## config.mk

```make
export PLATFORM = ihp-sg13g2
export DESIGN_NAME = pio_shift_out_serializer
export DESIGN_NICKNAME = d
export VERILOG_FILES = /design/src/rtl/pio_shift_out_serializer.sv
export SDC_FILE = /design/constraint.sdc
export NUM_CORES = 1
export LEC_CHECK = 0
export BUFFER_PORTS_ARGS = -buffer_cell sg13g2_buf_2
export CAP_MARGIN = 15
export CELL_PAD_IN_SITES_DETAIL_PLACEMENT = 1
export CELL_PAD_IN_SITES_GLOBAL_PLACEMENT = 2
export CORE_ASPECT_RATIO = 1.2
export CORE_MARGIN = 20
export CORE_UTILIZATION = 45
export DETAILED_ROUTE_END_ITERATION = 8
export PLACE_DENSITY = 0.89
export SETUP_SLACK_MARGIN = 0.02
export SYNTH_ARGS = -nofsm -noshare
export SYNTH_HDL_FRONTEND = slang
export SYNTH_SLANG_ARGS = --single-unit
```

## constraint.sdc

```tcl
create_clock -name clk -period 3.1 [get_ports clk]
set_input_delay 0.465 -clock clk [delete_from_list [all_inputs] [get_ports clk]]
set_output_delay 0.465 -clock clk [all_outputs]
set_load 0.03 [all_outputs]
```

## src/rtl/pio_shift_out_serializer.sv

```systemverilog
// Serializes the PIO parallel output word into a daisy-chained 74HC595-style shift register chain.
// A frame is sent when the word differs from the last latched frame, on request, or once after reset.
module pio_shift_out_serializer #(
  parameter int DATA_W    = 21,
  parameter int CLK_DIV   = 2,
  parameter int MSB_FIRST = 1
) (
  input  logic              clk,
  input  logic              reset_n,
  input  logic [DATA_W-1:0] par_in,
  input  logic              force_update,
  output logic              sr_sck,
  output logic              sr_sdo,
  output logic              sr_rck,
  output logic              sr_oe_n,
  output logic              busy,
  output logic [15:0]       frame_cnt
);

  localparam int DIV_W = $clog2(CLK_DIV) + 1;
  localparam int IDX_W = $clog2(DATA_W) + 1;

  typedef enum logic [1:0] {IDLE, SHIFT, LATCH} state_t;

  state_t              state, state_nxt;
  logic [DATA_W-1:0]   last_sent, last_sent_nxt;
  logic [DATA_W-1:0]   shadow;
  logic                pend, pend_nxt;
  logic [IDX_W-1:0]    bit_idx, bit_idx_nxt;
  logic [DIV_W-1:0]    div, div_nxt;
  logic                sck_nxt, sdo_nxt, rck_nxt, oe_n_nxt, busy_nxt;
  logic [15:0]         cnt_nxt;
  logic                start;
  logic                load_shadow;
  logic                div_done;

  function automatic logic pick_bit(input logic [DATA_W-1:0] word,
                                    input logic [IDX_W-1:0]  idx);
    logic [IDX_W-1:0]  pos;
    logic [DATA_W-1:0] sh;
    pos = (MSB_FIRST != 0) ? (IDX_W'(DATA_W - 1) - idx) : idx;
    sh  = word >> pos;
    return sh[0];
  endfunction

  assign start    = (par_in != last_sent) | pend | force_update;
  assign div_done = (div == DIV_W'(CLK_DIV - 1));

  always_comb begin
    state_nxt     = state;
    pend_nxt      = pend;
    bit_idx_nxt   = bit_idx;
    div_nxt       = div;
    sck_nxt       = sr_sck;
    sdo_nxt       = sr_sdo;
    rck_nxt       = sr_rck;
    oe_n_nxt      = sr_oe_n;
    busy_nxt      = busy;
    cnt_nxt       = frame_cnt;
    last_sent_nxt = last_sent;
    load_shadow   = 1'b0;
    case (state)
      IDLE: begin
        if (start) begin
          load_shadow = 1'b1;
          pend_nxt    = 1'b0;
          bit_idx_nxt = '0;
          div_nxt     = '0;
          sdo_nxt     = pick_bit(par_in, '0);
          sck_nxt     = 1'b0;
          busy_nxt    = 1'b1;
          state_nxt   = SHIFT;
        end
      end
      SHIFT: begin
        if (div_done) begin
          div_nxt = '0;
          if (!sr_sck) begin
            sck_nxt = 1'b1;
          end else begin
            // Falling SCK edge: either advance to the next bit or finish the frame.
            sck_nxt = 1'b0;
            if (bit_idx == IDX_W'(DATA_W - 1)) begin
              rck_nxt   = 1'b1;
              state_nxt = LATCH;
            end else begin
              bit_idx_nxt = bit_idx + IDX_W'(1);
              sdo_nxt     = pick_bit(shadow, bit_idx + IDX_W'(1));
            end
          end
        end else begin
          div_nxt = div + DIV_W'(1);
        end
      end
      LATCH: begin
        if (div_done) begin
          div_nxt       = '0;
          rck_nxt       = 1'b0;
          last_sent_nxt = shadow;
          oe_n_nxt      = 1'b0;
          cnt_nxt       = frame_cnt + 16'd1;
          busy_nxt      = 1'b0;
          state_nxt     = IDLE;
        end else begin
          div_nxt = div + DIV_W'(1);
        end
      end
      default: state_nxt = IDLE;
    endcase
  end

  always_ff @(posedge clk or negedge reset_n) begin
    if (!reset_n) begin
      state     <= IDLE;
      pend      <= 1'b1;
      bit_idx   <= '0;
      div       <= '0;
      sr_sck    <= 1'b0;
      sr_sdo    <= 1'b0;
      sr_rck    <= 1'b0;
      sr_oe_n   <= 1'b1;
      busy      <= 1'b0;
      frame_cnt <= 16'd0;
      last_sent <= '0;
    end else begin
      state     <= state_nxt;
      pend      <= pend_nxt;
      bit_idx   <= bit_idx_nxt;
      div       <= div_nxt;
      sr_sck    <= sck_nxt;
      sr_sdo    <= sdo_nxt;
      sr_rck    <= rck_nxt;
      sr_oe_n   <= oe_n_nxt;
      busy      <= busy_nxt;
      frame_cnt <= cnt_nxt;
      last_sent <= last_sent_nxt;
    end
  end

  // Frame capture register; only meaningful while a frame is in flight.
  always_ff @(posedge clk) begin
    if (load_shadow) shadow <= par_in;
  end

endmodule
```

; ---- Word level (Yosys, flattened, before mapping)
; Cells that the tools add are included.
[totals]
inputBits = 24
register_bits = 74
[classes]
n_shift = 1
bitwise = 2
reduce_logical = 14
n_mux = 32
n_eq_ne = 11
add_sub_neg = 4
[op_table]
columns = cell, count
row1 = 6-bit 2-to-1 mux, 4
row2 = 21-bit inequality test, 1
row3 = 21-bit by 6-bit >> shifter with 1-bit output, 1
row4 = "16-bit by 1-bit adder with 16-bit output, second input constant", 1
row5 = 5-bit AND reduction, 3
row6 = 1-bit 2-to-1 mux, 14
row7 = 2-bit 2-to-1 mux, 7
row8 = "2-bit inequality test, second input constant", 6
row9 = 6-bit case mux with 2 select lines, 1
row10 = 1-bit case mux with 2 select lines, 4
row11 = 2-bit nonzero test, 4
row12 = "6-bit by 1-bit adder with 6-bit output, second input constant", 1
row13 = "6-bit by 5-bit == test with 1-bit output, second input constant", 1
row14 = 2-bit case mux with 3 select lines, 1
row15 = 2-bit AND reduction, 3
row16 = 3-bit AND reduction, 2
row17 = "5-bit by 6-bit subtractor with 6-bit output, first input constant", 1
row18 = "2-bit by 1-bit == test with 1-bit output, second input constant", 2
row19 = 2-bit case mux with 2 select lines, 1
row20 = "2-bit by 1-bit adder with 2-bit output, second input constant", 1
row21 = "2-bit == test, second input constant", 1
row22 = 2-bit logical NOT, 1
row23 = 1-bit OR, 2
row24 = 2-bit OR reduction, 1

; ---- Logic depth before layout (Yosys ltp)
; Gate-level depths: netlist of the first run.
[depth]
depth_word = 7
depth_mapped = 8
ltp_nobuf = 6

; ---- Least setup slack after synthesis of the first run
; No wires, ideal clock.
[synth_timing]
kind = input to register
from = in par_in[14]
to = reg shadow[0]
arrival_ns = 1.369
cell_stages = 7
t_required_ns = 2.978
setup_slack_ns = 1.609
cell_sequence = xor2_1 nor4_1 nand4_1 o21ai_1 buf_1 buf_2 mux2_1
[synth_via]
elab_chain_cells = 5
[synth_lines]
columns = element, line_no
row1 = from (decl), 10  ; input logic [DATA_W-1:0] par_in,
row2 = 21-bit inequality test, 46  ; assign start = (par_in != last_sent) | pend | force_update;
row3 = 1-bit OR (2 in series), 46
row4 = 1-bit 2-to-1 mux, 64  ; if (start) begin
row5 = 1-bit 2-to-1 mux, 62  ; case (state)
row6 = to (signal assigned), 142  ; if (load_shadow) shadow <= par_in;
row7 = to (decl), 27  ; logic [DATA_W-1:0] shadow;
; No other way between the ends.
; A chain may end at the register's enable or synchronous reset.

; ---- Worst setup path after layout of the first run
[layout_timing]
from = in par_in[18]
to = reg shadow[11]
; The elaborated chain is that of the path after synthesis.

==> metrics, run 1 <==
global-route wire length before repair 17,000 um; Worst-Margin Slew 0.337 ns; Fin Hold WS 0.278 ns; power per cell area 273 nW/um^2; H-tree level count 4; max-fanout violation count 1; Final Hold Viols 0; Layout area overhead 16.3%; largest net degree at the start of global routing 17; CP most frequent cell buf_2; Clock Root Buffer buf_4; failing checks fanout limit; Comb power frac 0.018; status finished, violations left; Cell variety after synth 30; Tmin final 1.84 ns; FF/Latch Area 3630 sq um; sequential share of power 0.652; drt first-iter violations 84; Via density 6.08; leakage power 392 nW; Final Slew Violations 0; drt total wl 10,700 um; Die Height 168 um; Min-Delay Path Depth 1; gr ovfl total 0; Routed WL per cell 28.8 um; n_diodes 0; Top-Level Pins 45; Critical Path Start Type primary input; CP peak stage delay 0.33 ns; Clock Path Buffers 2; CP max stage cell o21ai_1; detailed-route DRC error count 0; most frequent cells in the layout 74 x dfrbpq_1, 45 x buf_2, 41 x mux2_1, 26 x xor2_1, 21 x tiehi; Layout fillers 815; synthesized area 6190 sq um; number of cells on the critical path 8; Slew HR 0.865; Sw Share 0.140; hold-critical path endpoint frame_cnt[15]; Top Family by Delay on Critical Path buffers and inverters; Yosys warnings 1; Worst-Skew Late Latency 0.33 ns; final net count 391; post-cts sizing count 0; Worst R2R Setup Slack 1.28 ns; port bufs 44; R2R depth 7; Row Count 33; Worst Path Required 3.32 ns; worst hold path startpoint frame_cnt[15]; final period utilization 0.594; Die Wd 147 um; RSZ-0062 raised after global routing false; clk sink count 74; Multi-input gate area 2400 sq um; FF+latch count, synth 74; arrival time worst endpoint 2.06 ns; peak supply drop 2.92 mV; remaining antenna violation count 0; Setup-failing EPs final 0; reg-to-reg critical path endpoint shadow[11]; Post-CTS Setup Inserts 0; First-pass DRT Iterations 4; Num CTS Buffers 17; Mean Syn Cell Area 22.3 sq um; Crit. End Element flip-flop; Vias 2,255; Worst Path Max Fanout 8; tap cells 0; share of cells above drive strength 1 0.183; worst path cell trace buf_2, xor2_1, nor4_1, nand4_1, o21ai_1, buf_2, buf_1, mux2_1; initial antenna violation count 0; Clk network pwr share 0.330; clk_skew 0.00316 ns; commonest non-fill, non-tap cell in the layout dfrbpq_1; Cell Int Power 0.00169 W; TritonCTS clock tree done; number of global-route vias before repair 2,503; Buf+Inv Stages, Crit Path 3; Initial Util 0.465; setup TNS 0 ns; Final HPWL DP 8310 um; Final GP Congestion 0.485; critical setup path kind in -> reg; switching pwr 0.000275 W; Crit Reg-Reg Startpoint last_sent[18]; sequential-to-total area share from yosys stat 0.586; Max Cap Viol 0; die area 24,800 sq um; hold buffer count at CTS 0; Mapped Cells 278; FMAX 543 MHz; core area 13,300 sq um; GRT Overall Usage 0.0624; worst hold path class reg -> reg; Reg clk slew, reported paths 0.03 ns
-- metal layers --
| layer | track usage | routed length (um) | up-vias |
|---|---|---|---|
| Metal1 | - | - | 1197 |
| Metal2 | 0.169 | 6310 | 1048 |
| Metal3 | 0.0902 | 4360 | 10 |
| Metal4 | 0 | 15 | 0 |
| Metal5 | 0 | 0 | - |
-- per-stage QoR --
| stage | cells | util | setup slack [ns] | instance area, sq um | power [W] |
|---|---|---|---|---|---|
| final | 371 | 0.541 | 1.26 | 7200 | 0.00196 |
| after global routing | 371 | 0.541 | 1.11 | 7200 | 0.00202 |
| after CTS | 371 | 0.541 | 1.22 | 7200 | 0.00198 |
| after detailed placement | 348 | 0.509 | 0.874 | 6770 | 0.00133 |
| after global placement | 348 | 0.509 | 0.954 | 6770 | 0.00133 |
| after floorplan | 298 | - | 1.61 | 6330 | 0.00130 |
-- cell families (layout without fill, tap and decap cells) --
kind of cell	count (synthesis)	in the layout	synth area share
AO/OA/AOI/OAI	26	26	0.0402
AND/OR/NAND/NOR	70	70	0.108
flip-flops	74	74	0.586
buffers and inverters	23	96	0.0246
other	1	21	0.00117
XOR/XNOR	38	38	0.0892
multiplexers	46	46	0.151
-- area by class of cell --
cell class	instances	area share
timing repair buffer	62	0.0739
inverter	11	0.00832
clock inverter	6	0.00454
multi-input combinational	180	0.334
tie	21	0.0212
sequential	74	0.504
clock buffer	17	0.0545
-- registers in the layout (all words and copies together) (netlist names) --
register / cells
frame_cnt: 16
busy: 1
last_sent: 21
state: 2
pend: 1
sr_oe_n: 1
sr_sck: 1
bit_idx: 6
div: 2
shadow: 21
sr_sdo: 1
sr_rck: 1
-- power groups by stage --
stage	combinational [W]	sequential, W	clock, W
after floorplan	0.00000921	0.00129	0
after global placement	0.0000361	0.00129	0
after detailed placement	0.0000362	0.00129	0
after CTS	0.0000364	0.00128	0.000661
after global routing	0.0000402	0.00128	0.000698
final	0.0000361	0.00128	0.000648
-- worst max-delay path by stage --
| stage | start | end | slack, ns |
|---|---|---|---|
| after floorplan | par_in[14] | shadow[0] | 1.61 |
| after global placement | par_in[14] | shadow[15] | 0.95 |
| after detailed placement | par_in[18] | shadow[11] | 0.87 |
| after CTS | par_in[18] | shadow[10] | 1.22 |
| after global routing | last_sent[16] | shadow[10] | 1.11 |
| final | par_in[18] | shadow[11] | 1.26 |
-- cells in the mapped netlist --
master	number	share of area
inv_1	11	0.0097
nand2b_2	1	0.0023
buf_1	9	0.011
a221oi_1	1	0.0023
mux4_1	5	0.031
nand3b_1	1	0.0021
a22oi_1	4	0.0070
nor2b_1	1	0.0015
and3_2	1	0.0021
xor2_1	26	0.061
a21oi_1	8	0.012
tiehi	1	0.0012
nor3_2	1	0.0026
nand2b_1	2	0.0029
nor2b_2	2	0.0041
buf_2	3	0.0044
mux2_1	41	0.12
nor4_1	7	0.012
nand3_1	12	0.018
nand4_1	7	0.012
nor2_1	7	0.0082
xnor2_1	12	0.028
dfrbpq_1	74	0.59
o21ai_1	13	0.019
nor3_1	2	0.0029
or2_1	3	0.0044
and2_1	6	0.0088
or3_2	1	0.0023
nand2_1	13	0.015
and3_1	3	0.0062
Note: power is estimated with default switching activity, not from simulation.
==> run 2, diff against run 1 <==
Settings changed: CORE_UTILIZATION 45 to 41, PLACE_DENSITY 0.89 to 0.82.
Clock period 3.1 ns to 1.7 ns, I/O delays scaled along.
==> run 2 against run 1 <==
Effect of this change:
- the flow still finishes with violations (fanout limit)
- flip-flop and latch count is the same
- power grew 83%
- non-clock buffer count grew 8
- largest cell class unchanged
- largest power group unchanged
==> metrics, run 2 (synthesis results as in run 1) <==
status finished, violations left; failing checks fanout limit; Multi-input gate area 2400 sq um; Layout area overhead 17.9%; GRT Overall Usage 0.0577; port bufs 44; Final HPWL DP 8420 um; Clock Root Buffer buf_4; Cell Int Power 0.00308 W; TritonCTS clock tree done; Max Cap Viol 0; Reg clk slew, reported paths 0.03 ns; die area 26,600 sq um; Clk network pwr share 0.330; Tmin final 1.43 ns; critical setup path kind reg -> reg; First-pass DRT Iterations 4; Final Hold Viols 0; Comb power frac 0.019; sequential share of power 0.651; Die Wd 152 um; Buf+Inv Stages, Crit Path 2; Initial Util 0.430; Crit. End Element flip-flop; detailed-route DRC error count 0; Worst Path Required 1.92 ns; clk sink count 74; commonest non-fill, non-tap cell in the layout dfrbpq_1; H-tree level count 4; Clock Path Buffers 2; power per cell area 491 nW/um^2; Num CTS Buffers 17; Worst-Margin Slew 0.252 ns; core area 14,400 sq um; placed cells 356; remaining antenna violation count 0; Setup-failing EPs final 0; Top-Level Pins 45; CP max stage cell nor4_1; Worst Path Max Fanout 8; share of cells above drive strength 1 0.198; Top Registers last_sent (21), shadow (21), frame_cnt (16); Post-DP Area 6870 sq um; Critical Path Start Type flip-flop; global-route wire length before repair 16,900 um; Routed WL per cell 28.4 um; CP peak stage delay 0.21 ns; final net count 399; Post-CTS Setup Inserts 0; peak supply drop 3.06 mV; max-fanout violation count 1; n_diodes 0; FMAX 701 MHz; leakage power 453 nW; Die Height 175 um; Sw Share 0.141; tap cells 0; RSZ-0062 raised after global routing false; switching pwr 0.000505 W; pre-CTS setup slack 0.137 ns; Vias 2,231; drt first-iter violations 60; Row Count 34; Setup WS post-layout 0.274 ns; final period utilization 0.839; largest net degree at the start of global routing 17; most frequent cells in the layout 74 x dfrbpq_1, 50 x buf_2, 41 x mux2_1, 26 x xor2_1, 21 x tiehi; Final GP Congestion 0.521; Non-Filler Instances 379; Worst R2R Setup Slack 0.27 ns; drt total wl 10,800 um; Layout fillers 905; post-cts sizing count 0; FF/Latch Area 3630 sq um; Worst-Skew Late Latency 0.33 ns; hold buffer count at CTS 0; Via density 5.89; initial antenna violation count 0; Slew HR 0.899; arrival time worst endpoint 1.64 ns; worst path cell trace xor2_1, nor4_1, nand4_1, o21ai_1, buf_2, buf_8, mux2_1; Top Family by Delay on Critical Path simple AND/OR/NAND/NOR gates; worst hold path class in -> reg; clk_skew 0.00520 ns; setup TNS 0 ns; number of global-route vias before repair 2,496; Final Power 0.00358 W; design area 7300 sq um; gr ovfl total 0; Final Slew Violations 0
## run 2: cell count changes in the layout (fill, tap and decap cells not counted)
cell,previous run,this run
buf_2,45,50
buf_8,16,18
buf_1,17,18
## run 2: layout make-up
cell class / instances / share of cell area
Tie cell: 21 / 0.0209
Sequential cell: 74 / 0.497
Multi-Input combinational cell: 180 / 0.329
Timing Repair Buffer: 70 / 0.0865
Inverter: 11 / 0.00821
Clock inverter: 6 / 0.00448
Clock buffer: 17 / 0.0537
## run 2: final timing paths
| check | startpoint | to | cells past startpoint |
|---|---|---|---|
| setup / recovery | last_sent[2] | shadow[5] | 7 |
| hold / removal | par_in[15] | shadow[15] | 2 |
| setup reg to reg | last_sent[2] | shadow[5] | 7 |
| hold reg to reg | frame_cnt[15] | frame_cnt[15] | 1 |
| max in group asynchronous | reset_n | sr_rck | 3 |
| min in group asynchronous | reset_n | pend | 1 |
## run 2: power groups by stage
stage | registers, W | clock network [W] | logic [W]
global placement | 0.00236 | 0 | 0.0000664
global route | 0.00233 | 0.00128 | 0.0000753
floorplan | 0.00236 | 0 | 0.0000168
CTS | 0.00233 | 0.00122 | 0.0000683
finish | 0.00233 | 0.00118 | 0.0000674
detailed placement | 0.00236 | 0 | 0.0000681
## run 2: layer usage
layer	vias up	wire length, um	track usage
Metal1	1213	-	-
Metal2	1010	6190	0.150
Metal3	8	4560	0.0884
Metal4	0	26	0
Metal5	-	0	0
## run 2: stage by stage
stage,hold WS [ns],utilization
after floorplan,0.272,-
after global placement,0.274,0.478
after detailed placement,0.276,0.478
after CTS,0.106,0.508
after global routing,0.0874,0.508
final,0.123,0.508
## run 2: worst reg2reg max path: stages, from the launching register on
cell and delay (ns):
dfrbpq_1 0.20, xor2_1 0.11, nor4_1 0.21, nand4_1 0.16
o21ai_1 0.16, buf_2 0.19, buf_8 0.12, mux2_1 0.17
==> run 3, diff against run 2 <==
Settings changed: ABC_AREA set to 1, CORE_UTILIZATION 41 to 34, PLACE_DENSITY 0.82 to 0.78.
Clock period 1.7 ns to 1.3 ns, I/O delays scaled along.
==> run 3 against run 2 <==
Effect of this change:
- the flow finishes with violations (fanout limit, setup timing)
- critical path type unchanged
- global-route usage is 0.46 points higher
- synthesized cell count is 47% higher
- power is 65% higher
- sequential share of layout area is 9.3 points lower
- combinational power is 72% higher
- clock-buffer cell count is 9 higher
- clock skew is 0.0075 ns higher
- sequential power is 30% higher
- setup slack worse by 0.35 ns
- die area is 20% higher
- first-iteration DRC count is 110% higher
- critical path depth is 4 higher
==> metrics, run 3 <==
status finished, violations left; failing checks fanout limit, setup timing; most frequent cells in the layout 96 x buf_1, 67 x dfrbpq_1, 61 x inv_1, 61 x nand2_1, 56 x buf_2; gr ovfl total 0; Top Registers last_sent (21), shadow (21), frame_cnt (16); Layout fillers 1,302; Layout area overhead 38.8%; Die Wd 166 um; max-fanout violation count 1; Tmin final 1.38 ns; Multi-input gate area 2640 sq um; Yosys warnings 1; dominant cells by area after synthesis dfrbpq_1 56%, nand2_1 10%, o21ai_1 5.7%, inv_1 4.8%, nor2_1 3.7%; worst hold path class in -> reg; clk_skew 0.0127 ns; synth cell count leaders 92 x nand2_1, 74 x dfrbpq_1, 57 x inv_1; Crit. End Element flip-flop; Mapped Cells 408; Reg clk slew, reported paths 0.03 ns; remaining antenna violation count 0; Setup WS post-layout -0.0773 ns; core area 18,500 sq um; Slew HR 0.895; critical setup path kind reg -> reg; Cell variety after synth 25; share of the synthesized area in the top cell type 0.559; commonest non-fill, non-tap cell in the layout buf_1; drt first-iter violations 123; final net count 615; TritonCTS clock tree done; Worst Path Required 1.47 ns; FMAX 726 MHz; Routed WL per cell 23.4 um; Top FF cell, synth dfrbpq_1; First-pass DRT Iterations 4; Num CTS Buffers 17; power per cell area 655 nW/um^2; global-route wire length before repair 22,200 um; Non-Filler Instances 604; sequential-to-total area share from yosys stat 0.559; Setup-failing EPs final 26; largest net degree at the start of global routing 17; peak supply drop 7.32 mV; CP max stage cell nor4_1; detailed-route DRC error count 0; tap cells 0; Synth area leader dfrbpq_1; hold buffer count at CTS 0; initial antenna violation count 0; port bufs 44; Row Count 39; FF/Latch Area 3640 sq um; worst path cell trace inv_1, a22oi_1, nand4_1, nor4_1, nand2_2, nand2_2, buf_8, buf_2, buf_8, nand2_1, o21ai_1; H-tree level count 4; Max Cap Viol 0; Critical Path Start Type flip-flop; number of global-route vias before repair 3,489; Vias 3,202; synthesized area 6480 sq um; share of cells above drive strength 1 0.230; Worst-Skew Late Latency 0.30 ns; Clock Path Buffers 2; die area 31,800 sq um; Via density 5.30; n_diodes 0; Final Hold Viols 0; clk sink count 74; Top-Level Pins 45; Worst R2R Setup Slack -0.08 ns; FF+latch count, synth 74; leakage power 588 nW; drt total wl 14,200 um; Clock Root Buffer buf_8; placed cells 549; final period utilization 1.06; Final HPWL DP 10,900 um; Mean Syn Cell Area 15.9 sq um; Final GP Congestion 0.502; Die Height 191 um; arrival time worst endpoint 1.55 ns; RSZ-0062 raised after global routing true; most frequent cell after synthesis nand2_1; pre-CTS setup slack -0.280 ns; CP peak stage delay 0.24 ns; Worst Path Max Fanout 7; Initial Util 0.350; GRT Overall Usage 0.0622; Worst-Margin Slew 0.264 ns; Final Slew Violations 0
run 3: cell types whose count changed after synthesis, sizes merged, moves of 6 or more:
cell | before | now
xor2 | 26 | 7
a21oi | 8 | 17
nand2 | 13 | 92
nor3 | 3 | 9
o21ai | 13 | 41
mux2 | 41 | 12
inv | 11 | 58
nor2 | 7 | 34
run 3: area by class of cell:
cell class | instances | share of cell area
Sequential cell | 74 | 0.404
Inverter | 58 | 0.0361
Multi-Input combinational cell | 265 | 0.293
Clock buffer | 26 | 0.0905
Timing Repair Buffer | 154 | 0.156
Tie cell | 21 | 0.0169
Clock inverter | 6 | 0.00363
run 3: through the flow:
step                area, sq um  power, W  setup TNS [ns]  hold slack, ns  utilization
floorplan                  6640   0.00310         -0.0662           0.254            -
global placement           7630   0.00318           -5.07           0.264        0.412
detailed placement         7640   0.00318           -6.88           0.272        0.412
CTS                        8690   0.00594           -1.88           0.123        0.469
global route               9000   0.00605           -4.65           0.114        0.486
finish                     9000   0.00590           -1.18           0.134        0.486
run 3: logic make-up (layout without fill, tap and decap cells):
| logic type | Yosys count | after routing | share of synthesized area |
|---|---|---|---|
| muxes | 12 | 12 | 0.0336 |
| buffers and inverters | 68 | 244 | 0.0602 |
| and+or+nand+nor | 164 | 164 | 0.200 |
| other | 1 | 21 | 0.00112 |
| DFF | 74 | 74 | 0.559 |
| AOI/OAI and AO/OA | 69 | 69 | 0.101 |
| xor gates and xnor gates | 20 | 20 | 0.0448 |
run 3: layer usage:
metal / GRT usage / up-vias / wire (um)
Metal1: - / 1741 / -
Metal2: 0.172 / 1428 / 8250
Metal3: 0.0882 / 33 / 5660
Metal4: 0.000144 / 0 / 243
Metal5: 0 / - / 0
run 3: worst paths after layout:
kind,endpoint,from,cells past startpoint
min reg2reg,sr_oe_n,sr_oe_n,2
min in group asynchronous,bit_idx[5],reset_n,1
max reg2reg,shadow[18],last_sent[15],11
min,shadow[20],par_in[20],2
max in group asynchronous,frame_cnt[6],reset_n,5
max,shadow[18],last_sent[15],11
run 3: repair_timing:
action                                  CTS  global route
setup buffers                            10            15
pin swaps                                 9             9
resized for setup                        30            39
endpoints found under the setup margin   37            48
run 3: critical path: cells and delay by family (launching register included):
family / cells / cell delay, ns
simple gates: 5 / 0.62
buf+inv: 4 / 0.31
flops: 1 / 0.18
compound gates: 2 / 0.16
run 3: where the power goes:
part           internal [W]  switching [W]  total, W
logic             0.0000479      0.0000677  0.000116
registers           0.00304              0   0.00304
clock network       0.00193       0.000808   0.00274
